**src/rtl/square_iter.sv**
```systemverilog
// square_iter: iterative fixed-point squarer, Q13 root in, Q23 square out.
// A shift-add multiplier retires one multiplier bit per clock, so a single
// 34-bit adder is shared across all 17 partial products. Valid/ready
// handshakes on both sides; the block holds one operand at a time.
module square_iter #(
  parameter bit ROUND_EN = 1'b1
) (
  input  logic        clk,
  input  logic        reset,
  input  logic        in_valid,
  output logic        in_ready,
  input  logic [16:0] root_in,
  output logic        out_valid,
  input  logic        out_ready,
  output logic [30:0] sq_out,
  output logic        busy
);

  typedef enum logic [1:0] {
    IDLE,
    MUL,
    ROUND,
    DONE
  } state_t;

  // The Q26 product is reduced to Q23 by dropping three bits; adding half
  // an output LSB first turns the truncation into round-half-up.
  localparam logic [33:0] ROUND_ADD = ROUND_EN ? 34'd4 : 34'd0;

  state_t      state;
  state_t      state_next;
  logic [33:0] mcand;
  logic [33:0] acc;
  logic [16:0] mplier;
  logic [4:0]  cnt;

  // State register; reset aborts any operation in flight.
  always_ff @(posedge clk) begin
    if (reset) begin
      state <= IDLE;
    end else begin
      state <= state_next;
    end
  end

  // Next-state decode; in_ready and busy depend on state alone so neither
  // handshake input has a combinational path to an output.
  always_comb begin
    state_next = state;
    in_ready   = 1'b0;
    busy       = 1'b0;
    case (state)
      IDLE: begin
        in_ready = 1'b1;
        if (in_valid) begin
          state_next = MUL;
        end
      end
      MUL: begin
        busy = 1'b1;
        if (cnt == 5'd16) begin
          state_next = ROUND;
        end
      end
      ROUND: begin
        busy       = 1'b1;
        state_next = DONE;
      end
      DONE: begin
        busy = 1'b1;
        if (out_ready) begin
          state_next = IDLE;
        end
      end
      default: begin
        state_next = IDLE;
      end
    endcase
  end

  // Datapath: operand capture on accept, one shift-add step per MUL cycle,
  // scaling in ROUND, and the result held until the consumer takes it.
  always_ff @(posedge clk) begin
    if (reset) begin
      mcand     <= '0;
      mplier    <= '0;
      acc       <= '0;
      cnt       <= '0;
      sq_out    <= '0;
      out_valid <= 1'b0;
    end else begin
      case (state)
        IDLE: begin
          if (in_valid) begin
            mcand  <= {17'b0, root_in};
            mplier <= root_in;
            acc    <= '0;
            cnt    <= '0;
          end
        end
        MUL: begin
          if (mplier[0]) begin
            acc <= acc + mcand;
          end
          mcand  <= mcand << 1;
          mplier <= mplier >> 1;
          cnt    <= cnt + 5'd1;
        end
        ROUND: begin
          sq_out    <= 31'((acc + ROUND_ADD) >> 3);
          out_valid <= 1'b1;
        end
        DONE: begin
          if (out_ready) begin
            out_valid <= 1'b0;
          end
        end
        default: begin
          out_valid <= 1'b0;
        end
      endcase
    end
  end

endmodule

```
**config.mk**
```make
export PLATFORM = asap7
export DESIGN_NAME = square_iter
export DESIGN_NICKNAME = d
export VERILOG_FILES = /design/src/rtl/square_iter.sv
export SDC_FILE = /design/constraint.sdc
export NUM_CORES = 1
export LEC_CHECK = 0
export BUFFER_PORTS_ARGS = -buffer_cell BUFx2_ASAP7_75t_R
export CAP_MARGIN = 10
export CELL_PAD_IN_SITES_DETAIL_PLACEMENT = 0
export CELL_PAD_IN_SITES_GLOBAL_PLACEMENT = 2
export CORE_MARGIN = 1
export CORE_UTILIZATION = 41
export CORNER = BC
export CTS_CLUSTER_DIAMETER = 15
export CTS_CLUSTER_SIZE = 25
export DETAILED_ROUTE_END_ITERATION = 7
export GPL_ROUTABILITY_DRIVEN = 0
export HOLD_SLACK_MARGIN = 6.0
export PLACE_DENSITY_LB_ADDON = 0.25
export SLEW_MARGIN = 0
export SYNTH_ARGS = -nofsm -noshare
export SYNTH_HDL_FRONTEND = slang
export SYNTH_SLANG_ARGS = --single-unit
```
**constraint.sdc**
```tcl
# times in ps, capacitances in fF
create_clock -name clk -period 400 [get_ports clk]
set_input_delay 20 -clock clk [delete_from_list [all_inputs] [get_ports clk]]
set_output_delay 20 -clock clk [all_outputs]
set_load 3 [all_outputs]
```
-- Word-level counts from Yosys, hierarchy flattened
Index checks and enable logic that the tools add are counted.
- flip-flop bits (word level): 124
- add/sub/neg operators: 3
- equal/unequal tests: 8
- mux-type cells: 17
- reductions and logical operators: 8
- operator list (operator ; number):
    34-bit one-hot mux with 2 select lines ; 2
    34-bit 2-to-1 mux ; 3
    34-bit by 3-bit adder with 34-bit output, second input constant ; 1
    34-bit adder ; 1
    17-bit one-hot mux with 2 select lines ; 1
    17-bit 2-to-1 mux ; 1
    5-bit one-hot mux with 2 select lines ; 1
    2-bit inequality test, second input constant ; 4
    2-bit one-hot mux with 4 select lines ; 1
    2-bit 2-to-1 mux ; 3
    3-bit AND reduction ; 2
    5-bit by 1-bit adder with 5-bit output, second input constant ; 1
    5-bit == test, second input constant ; 1
    5-bit 2-to-1 mux ; 1
    2-bit == test, second input constant ; 2
    2-bit AND reduction ; 2
    2-bit nonzero test ; 2
    1-bit 2-to-1 mux ; 3
    3-bit OR reduction ; 1
    2-bit by 1-bit == test with 1-bit output, second input constant ; 1
    2-bit zero test ; 1
    1-bit one-hot mux with 2 select lines ; 1

-- Logic depth before layout (Yosys ltp)
Gate-level depths: netlist of run 1.
- depth in word-level cells: 3
- gate-level depth with buffers: 11

-- Worst setup path before layout of run 1
No wires, ideal clock.
- path type: register to register
- from: register acc[5]
- to: register sq_out[28]
- library setup time: 15.0 ps
- arrival time: 341.5 ps
- data required time: 385.0 ps
- path slack: 43.4 ps
- stages on the path, launching flop included: 11
- path buffers: 1
- period minus slack after synthesis: 356.6 ps
- cell sequence: DFFHQNx1 -> BUFx4f -> OR5x1 -> OR5x1 -> OR4x1 -> OR4x1 -> OR4x1 -> OR4x1 -> XOR2x2 -> AO21x1 -> AND2x2
- word-level cells in the longest chain between the ends: 1
- RTL lines (what ; line ; text):
    from (decl) ; 33 ; logic [33:0] acc;
    from (signal assigned) ; 103 ; acc <= acc + mcand;
    34-bit by 3-bit adder with 34-bit output ; 110 ; sq_out <= 31'((acc + ROUND_ADD) >> 3);
    to (signal assigned) ; 110 ;
    to (decl) ; 15 ; output logic [30:0] sq_out,
Every way passes these cells.
A chain may end at the register's enable or synchronous reset.

-- Worst setup path after layout of run 1
- from: register acc[6]
- to: register sq_out[28]
The elaborated chain is that of the path after synthesis.

==> metrics.md, run 1 <==
| Metric | Value |
|---|---|
| Global Route Usage Sum | `8.89%` |
| Minimum clock period after layout | `360 ps` |
| Number of diodes | `0` |
| PwrDens | `8430 nW/µm²` |
| Async set-reset flop share out of synthesis | `0%` |
| Commonest non-fill, non-tap cell in the layout | `DFFHQNx1` |
| Top delay family on crit path | `simple AND/OR/NAND/NOR gates` |
| Slew @ Worst Pin | `172 ps` |
| Final setup fails | `0` |
| IO Port Bufs | `54` |
| Clk buf depth | `2` |
| Row count | `66` |
| Post-layout util | `44.7%` |
| WP data required | `455 ps` |
| Stages on worst setup path | `9` |
| Largest family of logic cells by synthesized area | `compound AO/OA/AOI/OAI gates` |
| Post-synthesis sequential area ratio | `27.3%` |
| Fraction of layout cells with a size suffix above 1 | `43.4%` |
| Synthesized area | `132 µm²` |
| CTS tree | `built` |
| Startpoint type of the worst setup path | `register` |
| Vias in the first global route | `8679` |
| CP Capture Type | `register` |
| Most frequent cells in the layout | `DFFHQNx1, BUFx2, INVx1, OA21x2, AND2x2` |
| Fin crit share | `89.9%` |
| WL/cell | `2.37 µm` |
| Clock sink total | `124` |
| Slowest CP cell | `OR5x1` |
| RSZ-0062 raised after global routing | `no` |
| Top Ports | `55` |
| Maximum vdd ir drop | `4510 µV` |
| DIE AREA | `398 µm²` |
| Adder-Cell Fraction of Synth Area | `2.14%` |
| Syn Area/Cell | `0.124 µm²` |
| Layout Nets | `1117` |
| Ys flop type | `DFFHQNx1` |
| Number of setup buffers added after CTS | `0` |
| Die Y | `20.0 µm` |
| Clock Pin Slew Worst Setup and Hold Paths | `13 ps` |
| Total gr overflow | `0` |
| First-pass GRT wire length | `4.52 mm` |
| DRC viols | `0` |
| Die Width | `20.0 µm` |
| Total CTS buffers | `17` |
| Final Hold Vio Count | `0` |
| Clock skew | `4.81 ps` |
| Remaining antenna violation count | `0` |
| HP Class | `input pin to register` |
| Clock root cell | `BUFx4` |
| Clock latency on the worst-skew pair | `65 ps` |
| CP Max Fanout | `6` |
| Via density | `7.59` |
| Setup_tns | `0 ps` |
| Post-detail-place hpwl | `2.02 mm` |
| Initial core utilization | `41.4%` |
| Syn. warnings | `1` |
| Max Clk Rate | `2.78 GHz` |
| Post-Syn Instances | `1070` |
| Simple-gate area share of the yosys netlist | `24.5%` |
| Relative slew slack | `46.2%` |
| CP Cell Sequence | `OR5x1 -> OR5x1 -> OR4x1 -> OR4x1 -> OR4x1 -> OR4x1 -> XOR2x2 -> AO21x1 -> AND2x2` |
| Compound-Gate Fraction of Synth Area | `28.3%` |
| Max Cap Viol | `0` |
| H-tree levels | `4` |
| Wirelength, routed | `2.94 mm` |
| Pwr Total | `0.00120 W` |
| Buf+Inv Stages, Crit Path | `0` |
| Area grow syn2layout | `7.92%` |
| WP data arrival | `415 ps` |
| DRT iter0 DRCs | `162` |
| Yosys reg bits | `124` |
| Slowest stage delay, CP | `46 ps` |
| Mapped Nets | `1092` |
| Largest net degree at the start of global routing | `73` |
| Core footprint | `319 µm²` |
| Worst r2r path cells | `9` |
| Drt pass-1 iters | `4` |
| Setup CP Type | `register to register` |
| Leak | `94.1 nW` |
| XOR/XNOR Fraction of Synth Area | `8.61%` |
| Post-synth cell types | `37` |
| DR vias | `9411` |
| Critical Path Most Common Cell | `OR4x1` |
| Status | `completed` |
| Max-slew violation count | `0` |
| Setup ws final | `40.5 ps` |
| Hold path depth | `4` |
| Pre-CTS setup slack | `37.6 ps` |
worst min-delay path, cell delays in order:
cell and delay (ps):
BUFx2 10, BUFx2 14, BUFx6f 26, AOI21x1 11
synth_stat cells, types with 2 or more instances:
| cell | n | area, µm² |
|---|---|---|
| DFFHQNx1 | 124 | 36.2 |
| BUFx2 | 104 | 7.58 |
| INVx1 | 90 | 3.94 |
| OA21x2 | 70 | 7.14 |
| AND2x2 | 69 | 6.04 |
| NAND2x1 | 66 | 5.77 |
| OA211x2 | 50 | 5.83 |
| OR3x1 | 49 | 4.29 |
| AO21x1 | 43 | 3.76 |
| XOR2x2 | 43 | 6.90 |
| NOR2x1 | 41 | 3.59 |
| AND3x1 | 40 | 3.50 |
| AOI211x1 | 33 | 5.77 |
| OR2x2 | 32 | 2.80 |
| XNOR2x2 | 28 | 4.49 |
| OAI21x1 | 25 | 2.92 |
| AOI21x1 | 20 | 2.33 |
| MAJx2 | 20 | 2.62 |
| OAI22x1 | 19 | 2.77 |
| OR4x1 | 19 | 1.94 |
| AND4x1 | 16 | 1.63 |
| AO221x1 | 10 | 1.46 |
| AO32x1 | 9 | 1.05 |
| OA31x2 | 9 | 1.97 |
| AND5x1 | 7 | 0.816 |
| NAND3x1 | 7 | 1.12 |
| OA22x2 | 7 | 1.02 |
| OR5x1 | 5 | 0.583 |
| BUFx3 | 3 | 0.262 |
| AO211x2 | 2 | 0.467 |
| AOI221x1 | 2 | 0.408 |
| BUFx4f | 2 | 0.233 |
| NOR3x1 | 2 | 0.321 |
area by class of cell:
| class | instances | area (µm²) |
|---|---|---|
| Fill cell | 1680 | 177 |
| Multi-Input combinational cell | 747 | 84.1 |
| Sequential cell | 124 | 36.2 |
| Timing Repair Buffer | 115 | 8.84 |
| Inverter | 90 | 3.95 |
| Clock buffer | 19 | 3.88 |
| Tap cell | 132 | 3.85 |
| Clock inverter | 13 | 1.91 |
routing by layer:
metal	routed length (µm)	vias to the layer above	GRT usage, %
M1	-	3763	-
M2	1350	5300	21.7
M3	1420	310	17.8
M4	131	38	2.19
M5	32	0	1.34
M6	0	0	0
M7	0	-	0
registers in the layout, indices dropped and copies added (netlist names):
name	cells
out_valid	1
mplier	17
mcand	34
state	2
sq_out	31
cnt	5
acc	34
stage by stage:
stage	cell area [µm²]	cells	hold slack (ps)
after floorplan	132	1070	34.7
after global placement	134	1166	39.4
after detailed placement	134	1166	39.4
after CTS	143	1240	8.16
after global routing	143	1240	9.31
final	143	1240	10.2
repair_timing:
item,4_1_cts,5_1_grt
resized for setup,0,0
hold endpoints to repair,40,0
hold buffers,42,0
where the power goes:
group / internal [W] / leakage [nW] / switching, W / total [W]
logic: 0.0000716 / 69.1 / 0.0000835 / 0.000155
clock network: 0.000297 / 4.71 / 0.000242 / 0.000539
registers: 0.000486 / 20.3 / 0.0000232 / 0.000509
total: 0.000854 / 94.1 / 0.000349 / 0.00120
cell families after synthesis:
logic type / Yosys count
AOI/OAI and AO/OA: 302
adders and majority gates: 21
xor gates and xnor gates: 71
and+or+nand+nor: 353
buffers and inverters: 199
DFF: 124
final timing paths:
check | startpoint | endpoint | slack, ps
setup / recovery | acc[6]$_SDFFE_PP0P_ | sq_out[28]$_SDFFE_PP0P_ | 40
hold / removal | reset | acc[24]$_SDFFE_PP0P_ | 10
setup reg to reg | acc[6]$_SDFFE_PP0P_ | sq_out[28]$_SDFFE_PP0P_ | 40
hold reg to reg | mplier[10]$_SDFFE_PP0P_ | mplier[10]$_SDFFE_PP0P_ | 40
Note: power is estimated with default switching activity, not from simulation.
==> run 2, diff against run 1 <==
Settings changed: CORE_UTILIZATION 41 to 38, CTS_BUF_LIST set to BUFx4_ASAP7_75t_R BUFx8_ASAP7_75t_R.
Clock period 400 ps to 330 ps, I/O delays scaled along.
==> run 2 against run 1 <==
Register-to-register slack lost 19 ps. Clock power shrank 1%. Critical path depth up 1. Sequential power up 20%. Sequential share of layout area fell by 0.31 points. Count of clock-buffer cells in the layout fell by 2.
==> metrics.md, run 2 (same netlist as run 1, synthesis figures left out) <==
| Metric | Value |
|---|---|
| Status | `completed` |
| Hold_sp | `reset` |
| Max Clk Rate | `3.25 GHz (+17%)` |
| Worst Setup EP | `sq_out[26]$_SDFFE_PP0P_` |
| WP data arrival | `354 ps (-60 ps)` |
| Setup_tns | `0 ps (unchanged)` |
| Remaining antenna violation count | `0 (unchanged)` |
| Clock root cell | `BUFx4` |
| CTS tree | `built` |
| DR vias | `9434 (+0.24%)` |
| Wirelength, routed | `2.95 mm (+0.51%)` |
| Final setup fails | `0 (unchanged)` |
| Drt pass-1 iters | `4 (unchanged)` |
| Max-slew violation count | `0 (unchanged)` |
| Slew @ Worst Pin | `165 ps (-7.23 ps)` |
| Total gr overflow | `0 (unchanged)` |
| Clock Pin Slew Worst Setup and Hold Paths | `13 ps (about the same)` |
| DIE AREA | `427 µm² (+7.1%)` |
| Most frequent cells in the layout | `DFFHQNx1, BUFx2, INVx1, OA21x2, AND2x2` |
| DRC viols | `0 (unchanged)` |
| Initial core utilization | `38.8% (-2.6 points)` |
| Final Hold Vio Count | `0 (unchanged)` |
| Clock skew | `4.63 ps (-0.184 ps)` |
| Die Width | `20.7 µm (+3.5%)` |
| Post-detail-place hpwl | `2.16 mm (+6.8%)` |
| Core footprint | `341 µm² (+6.8%)` |
| Top Ports | `55 (unchanged)` |
| Pwr Total | `0.00134 W (+11%)` |
| Hold slack | `12.7 ps (+2.51 ps)` |
| Vias in the first global route | `8501 (-2.1%)` |
| Crit Reg-Reg Endpoint | `sq_out[26]$_SDFFE_PP0P_` |
| Row count | `68 (+3.0%)` |
| PwrDens | `9270 nW/µm² (+10%)` |
| Register area | `36.2 µm² (unchanged)` |
| Via density | `7.42 (-2.3%)` |
| CP Max Fanout | `5 (-1)` |
| Maximum vdd ir drop | `2890 µV (-36%)` |
| CP Capture Type | `register` |
| First-pass GRT wire length | `4.54 mm (+0.44%)` |
| Clock latency on the worst-skew pair | `60 ps (-4 ps)` |
| Clk buf depth | `2 (unchanged)` |
| Number of diodes | `0 (unchanged)` |
| H-tree levels | `4 (unchanged)` |
| Reg-to-reg slack, setup | `22 ps (-19 ps)` |
| RR Startpoint | `acc[6]$_SDFFE_PP0P_` |
| Pre-CTS setup slack | `17.8 ps (-19.8 ps)` |
| Multi-input logic area | `84.1 µm² (unchanged)` |
| Commonest non-fill, non-tap cell in the layout | `DFFHQNx1` |
| Layout Nets | `1145 (+2.5%)` |
| Leak | `97.0 nW (+3.1%)` |
| Fillers | `1776 (+5.7%)` |
| Fraction of layout cells with a size suffix above 1 | `44.8% (+1.4 points)` |
| Worst r2r path cells | `10 (+1)` |
| Number of setup buffers added after CTS | `0 (unchanged)` |
| Clock sink total | `124 (unchanged)` |
| Setup CP Type | `register to register` |
| RSZ-0062 raised after global routing | `no` |
| Area grow syn2layout | `9.24%` |
| Total CTS buffers | `17 (unchanged)` |
| IO Port Bufs | `54 (unchanged)` |
| Startpoint type of the worst setup path | `register` |
| HP Class | `input pin to register` |
| Crit path launch | `acc[6]$_SDFFE_PP0P_` |
| Relative slew slack | `48.5% (+2.3 points)` |
| DRT iter0 DRCs | `165 (+1.9%)` |
| Fin crit share | `93.4% (+3.5 points)` |
| Top flop regs | `acc x34, mcand x34, sq_out x31` |
| WL/cell | `2.32 µm (-2.0%)` |
| Largest net degree at the start of global routing | `73 (unchanged)` |
| Global Route Usage Sum | `8.40% (-0.49 points)` |
| WP data required | `376 ps (-79 ps)` |
| Setup ws final | `21.9 ps (-18.6 ps)` |
| Die Y | `20.7 µm (+3.5%)` |
| Post-layout util | `42.4% (-2.3 points)` |
| Minimum clock period after layout | `308 ps (-51.4 ps)` |
| Max Cap Viol | `0 (unchanged)` |
[run 2: cell types whose count changed in the layout (fill, tap and decap cells not counted), sizes merged]
| cell | delta |
|---|---|
| BUF | +26 |
| INV | +2 |
[run 2: what timing repair did]
action | in CTS | in global routing
endpoints found under the hold margin | 45 | 1
hold buffers | 41 | 1
gates resized for setup | 0 | 0
[run 2: area by class of cell]
class	count	area share [%]
flip-flops and latches	124	25.0
inverters	90	2.74
repair buffers	143	7.85
clock inverters	15	1.39
clock buffers	17	2.01
well taps	136	2.75
multi-input cells	747	58.2
[run 2: worst min path at each step]
stage	endpoint	slack, ps	depth (start not counted)
5_1_grt	mcand[4]$_SDFFE_PP0P_	10	6
2_1_floorplan	mplier[16]$_SDFFE_PP0P_	31	2
6_report	sq_out[3]$_SDFFE_PP0P_	13	4
3_3_place_gp	mplier[4]$_SDFFE_PP0P_	40	1
3_5_place_dp	mplier[4]$_SDFFE_PP0P_	39	1
4_1_cts	mcand[0]$_SDFFE_PP0P_	6	5
[run 2: worst max-delay path, stage by stage (launching register included)]
cell and delay (ps):
DFFHQNx1 38, OR5x1 36, OR5x1 37, OR4x1 31, OR4x1 38, OR4x1 31
BUFx3 18, OR2x2 20, XNOR2x2 19, OA21x2 17, NOR2x1 7
[run 2: where the power goes]
part	switching, W	internal (W)
Sequential	0.0000214	0.000588
Clock	0.000274	0.000258
Combinational	0.000108	0.0000903
Total	0.000403	0.000937
[run 2: routing by layer]
layer | track usage, % | wire (µm)
M7 | 0 | 0
M6 | 0 | 0
M5 | 1.37 | 33
M4 | 2.33 | 154
M3 | 15.4 | 1330
M2 | 21.9 | 1430
[run 2: metrics by stage]
step	cell area, µm²	instances
2_1_floorplan	132	1070
3_3_place_gp	136	1198
3_5_place_dp	136	1198
4_1_cts	144	1271
5_1_grt	144	1272
6_report	144	1272
==> run 3, diff against run 2 <==
Settings changed: ABC_CLOCK_PERIOD_IN_PS set to 330, RECOVER_POWER set to 100.
==> run 3 against run 2 <==
Sequential share of layout area about the same. Largest cell class unchanged. Critical path type unchanged. Clock skew grew 0.060 ps. Worst hold slack barely moved. Routed wire length is the same. Register-to-register slack about the same. Combinational power about the same. Count of clock-buffer cells in the layout unchanged.
==> metrics.md, run 3 (same netlist as run 1, synthesis figures left out) <==
| Metric | Value |
|---|---|
| Final Hold Vio Count | `0 (unchanged)` |
| Fin cells | `1272 (unchanged)` |
| Fillers | `1783 (+0.39%)` |
| Top flop regs | `acc x34, mcand x34, sq_out x31` |
| Placed Cells | `1198 (unchanged)` |
| Maximum vdd ir drop | `2890 µV (about the same)` |
| Clock latency on the worst-skew pair | `60 ps (about the same)` |
| Post-layout util | `42.3% (-0.064 points)` |
| Vias in the first global route | `8501 (unchanged)` |
| Minimum clock period after layout | `309 ps (+1.06 ps)` |
| Number of setup buffers added after CTS | `0 (unchanged)` |
| Commonest non-fill, non-tap cell in the layout | `DFFHQNx1` |
| Top delay family on crit path | `simple AND/OR/NAND/NOR gates` |
| DR WL M3 | `1.33 mm (unchanged)` |
| Wl on M2 | `1.43 mm (-0.28%)` |
| Multi-input logic area | `84.1 µm² (about the same)` |
| Core footprint | `341 µm² (unchanged)` |
| Post-layout instance area | `144 µm² (-0.15%)` |
| M4 routed WL | `157 µm (+1.9%)` |
| Slowest stage delay, CP | `38 ps (about the same)` |
| PwrDens | `9280 nW/µm² (+0.11%)` |
| Buf+Inv Stages, Crit Path | `1 (unchanged)` |
| Drt pass-1 iters | `4 (unchanged)` |
| DRT iter0 DRCs | `187 (+13%)` |
| Number of diodes | `0 (unchanged)` |
| HP Class | `input pin to register` |
| Die Y | `20.7 µm (unchanged)` |
| CP Cell Sequence | `OR5x1 -> OR5x1 -> OR4x1 -> OR4x1 -> OR4x1 -> BUFx2 -> OR2x2 -> XNOR2x2 -> OA21x2 -> NOR2x1` |
| Slew @ Worst Pin | `166 ps (+0.763 ps)` |
| Fraction of layout cells with a size suffix above 1 | `44.7% (-0.088 points)` |
| CP Max Fanout | `5 (unchanged)` |
| Top Ports | `55 (unchanged)` |
| Wirelength, routed | `2.95 mm (unchanged)` |
| Max-slew violation count | `0 (unchanged)` |
| DRC viols | `0 (unchanged)` |
| Critical Path Most Common Cell | `OR4x1` |
| Relative slew slack | `48.2% (-0.24 points)` |
| Setup CP Type | `register to register` |
| Post-detail-place hpwl | `2.16 mm (unchanged)` |
| Max Cap Viol | `0 (unchanged)` |
| Fin crit share | `93.7% (+0.32 points)` |
| WL/cell | `2.32 µm (unchanged)` |
| Max Clk Rate | `3.23 GHz (-0.34%)` |
| Most frequent cells in the layout | `DFFHQNx1, BUFx2, INVx1, OA21x2, AND2x2` |
| Row count | `68 (unchanged)` |
| Post-DP Area | `136 µm² (unchanged)` |
| WP data arrival | `355 ps (about the same)` |
| Total gr overflow | `0 (unchanged)` |
| Final setup fails | `0 (unchanged)` |
| H-tree levels | `4 (unchanged)` |
| Remaining antenna violation count | `0 (unchanged)` |
| Status | `completed` |
| First-pass GRT wire length | `4.54 mm (unchanged)` |
| Reg-to-reg slack, setup | `21 ps (about the same)` |
| Via density | `7.44 (+0.37%)` |
| DR vias | `9469 (+0.37%)` |
| Startpoint type of the worst setup path | `register` |
| Global Route Usage Sum | `8.40% (unchanged)` |
| Clock sink total | `124 (unchanged)` |
| CP Capture Type | `register` |
| CTS tree | `built` |
| Leak | `96.5 nW (-0.55%)` |
| Register area | `36.2 µm² (unchanged)` |
| Layout Nets | `1145 (unchanged)` |
| Initial core utilization | `38.8% (unchanged)` |
| Total CTS buffers | `17 (unchanged)` |
| Largest net degree at the start of global routing | `73 (unchanged)` |
| RSZ-0062 raised after global routing | `no` |
| IO Port Bufs | `54 (unchanged)` |
| Die Width | `20.7 µm (unchanged)` |
| Clk buf depth | `2 (unchanged)` |
| Clock skew | `4.69 ps (+0.0599 ps)` |
| Clock Pin Slew Worst Setup and Hold Paths | `13 ps (about the same)` |
| Area grow syn2layout | `9.07%` |
| PostCTS Resize Cnt | `0 (unchanged)` |
| WP data required | `376 ps (about the same)` |
| Clock root cell | `BUFx4` |
| Slowest CP cell | `OR4x1` |
| DIE AREA | `427 µm² (unchanged)` |
-- run 3: where the power goes --
group | switching (W) | internal (W)
clock network | 0.000273 | 0.000258
registers | 0.0000215 | 0.000588
logic | 0.000108 | 0.0000901
-- run 3: area by class of cell --
class	instances	share of cell area [%]
tap	136	2.75
sequential	124	25.1
multi-input combinational	747	58.3
inverter	90	2.74
timing repair buffer	143	7.75
clock inverter	15	1.40
clock buffer	17	2.01
-- run 3: timing repair --
| action | in CTS | in global routing |
|---|---|---|
| endpoints found under the setup margin | 0 | 0 |
| hold buffers | 41 | 1 |
| endpoints found under the hold margin | 45 | 1 |
-- run 3: worst paths after layout --
kind,end,depth (start not counted),start
max,sq_out[26]$_SDFFE_PP0P_,10,acc[6]$_SDFFE_PP0P_
min reg2reg,mplier[6]$_SDFFE_PP0P_,1,mplier[6]$_SDFFE_PP0P_
min,sq_out[3]$_SDFFE_PP0P_,4,reset
max reg2reg,sq_out[26]$_SDFFE_PP0P_,10,acc[6]$_SDFFE_PP0P_
-- run 3: metal layers --
layer | up-vias | track usage, % | share of wire [%]
M1 | 3819 | - | -
M2 | 5302 | 21.9 | 48
M7 | - | 0 | 0
M3 | 321 | 15.4 | 45
M5 | 0 | 1.37 | 1.1
M6 | 0 | 0 | 0
M4 | 27 | 2.33 | 5.3
-- run 3: tightest hold or removal path, stage by stage --
cell,delay [ps]
BUFx2,10
BUFx2,14
BUFx6f,24
NOR2x1,17
-- run 3: through the flow --
stage | setup slack [ps] | hold slack (ps) | TNS, ps | total power, W
final | 20.8 | 12.7 | 0 | 0.00134
after global routing | 12.1 | 10.2 | 0 | 0.00138
after CTS | 20.1 | 6.11 | 0 | 0.00135
after detailed placement | 17.8 | 39.4 | 0 | 0.000816
after global placement | 17.8 | 39.5 | 0 | 0.000816
after floorplan | -23.6 | 31.2 | -31.3 | 0.000793
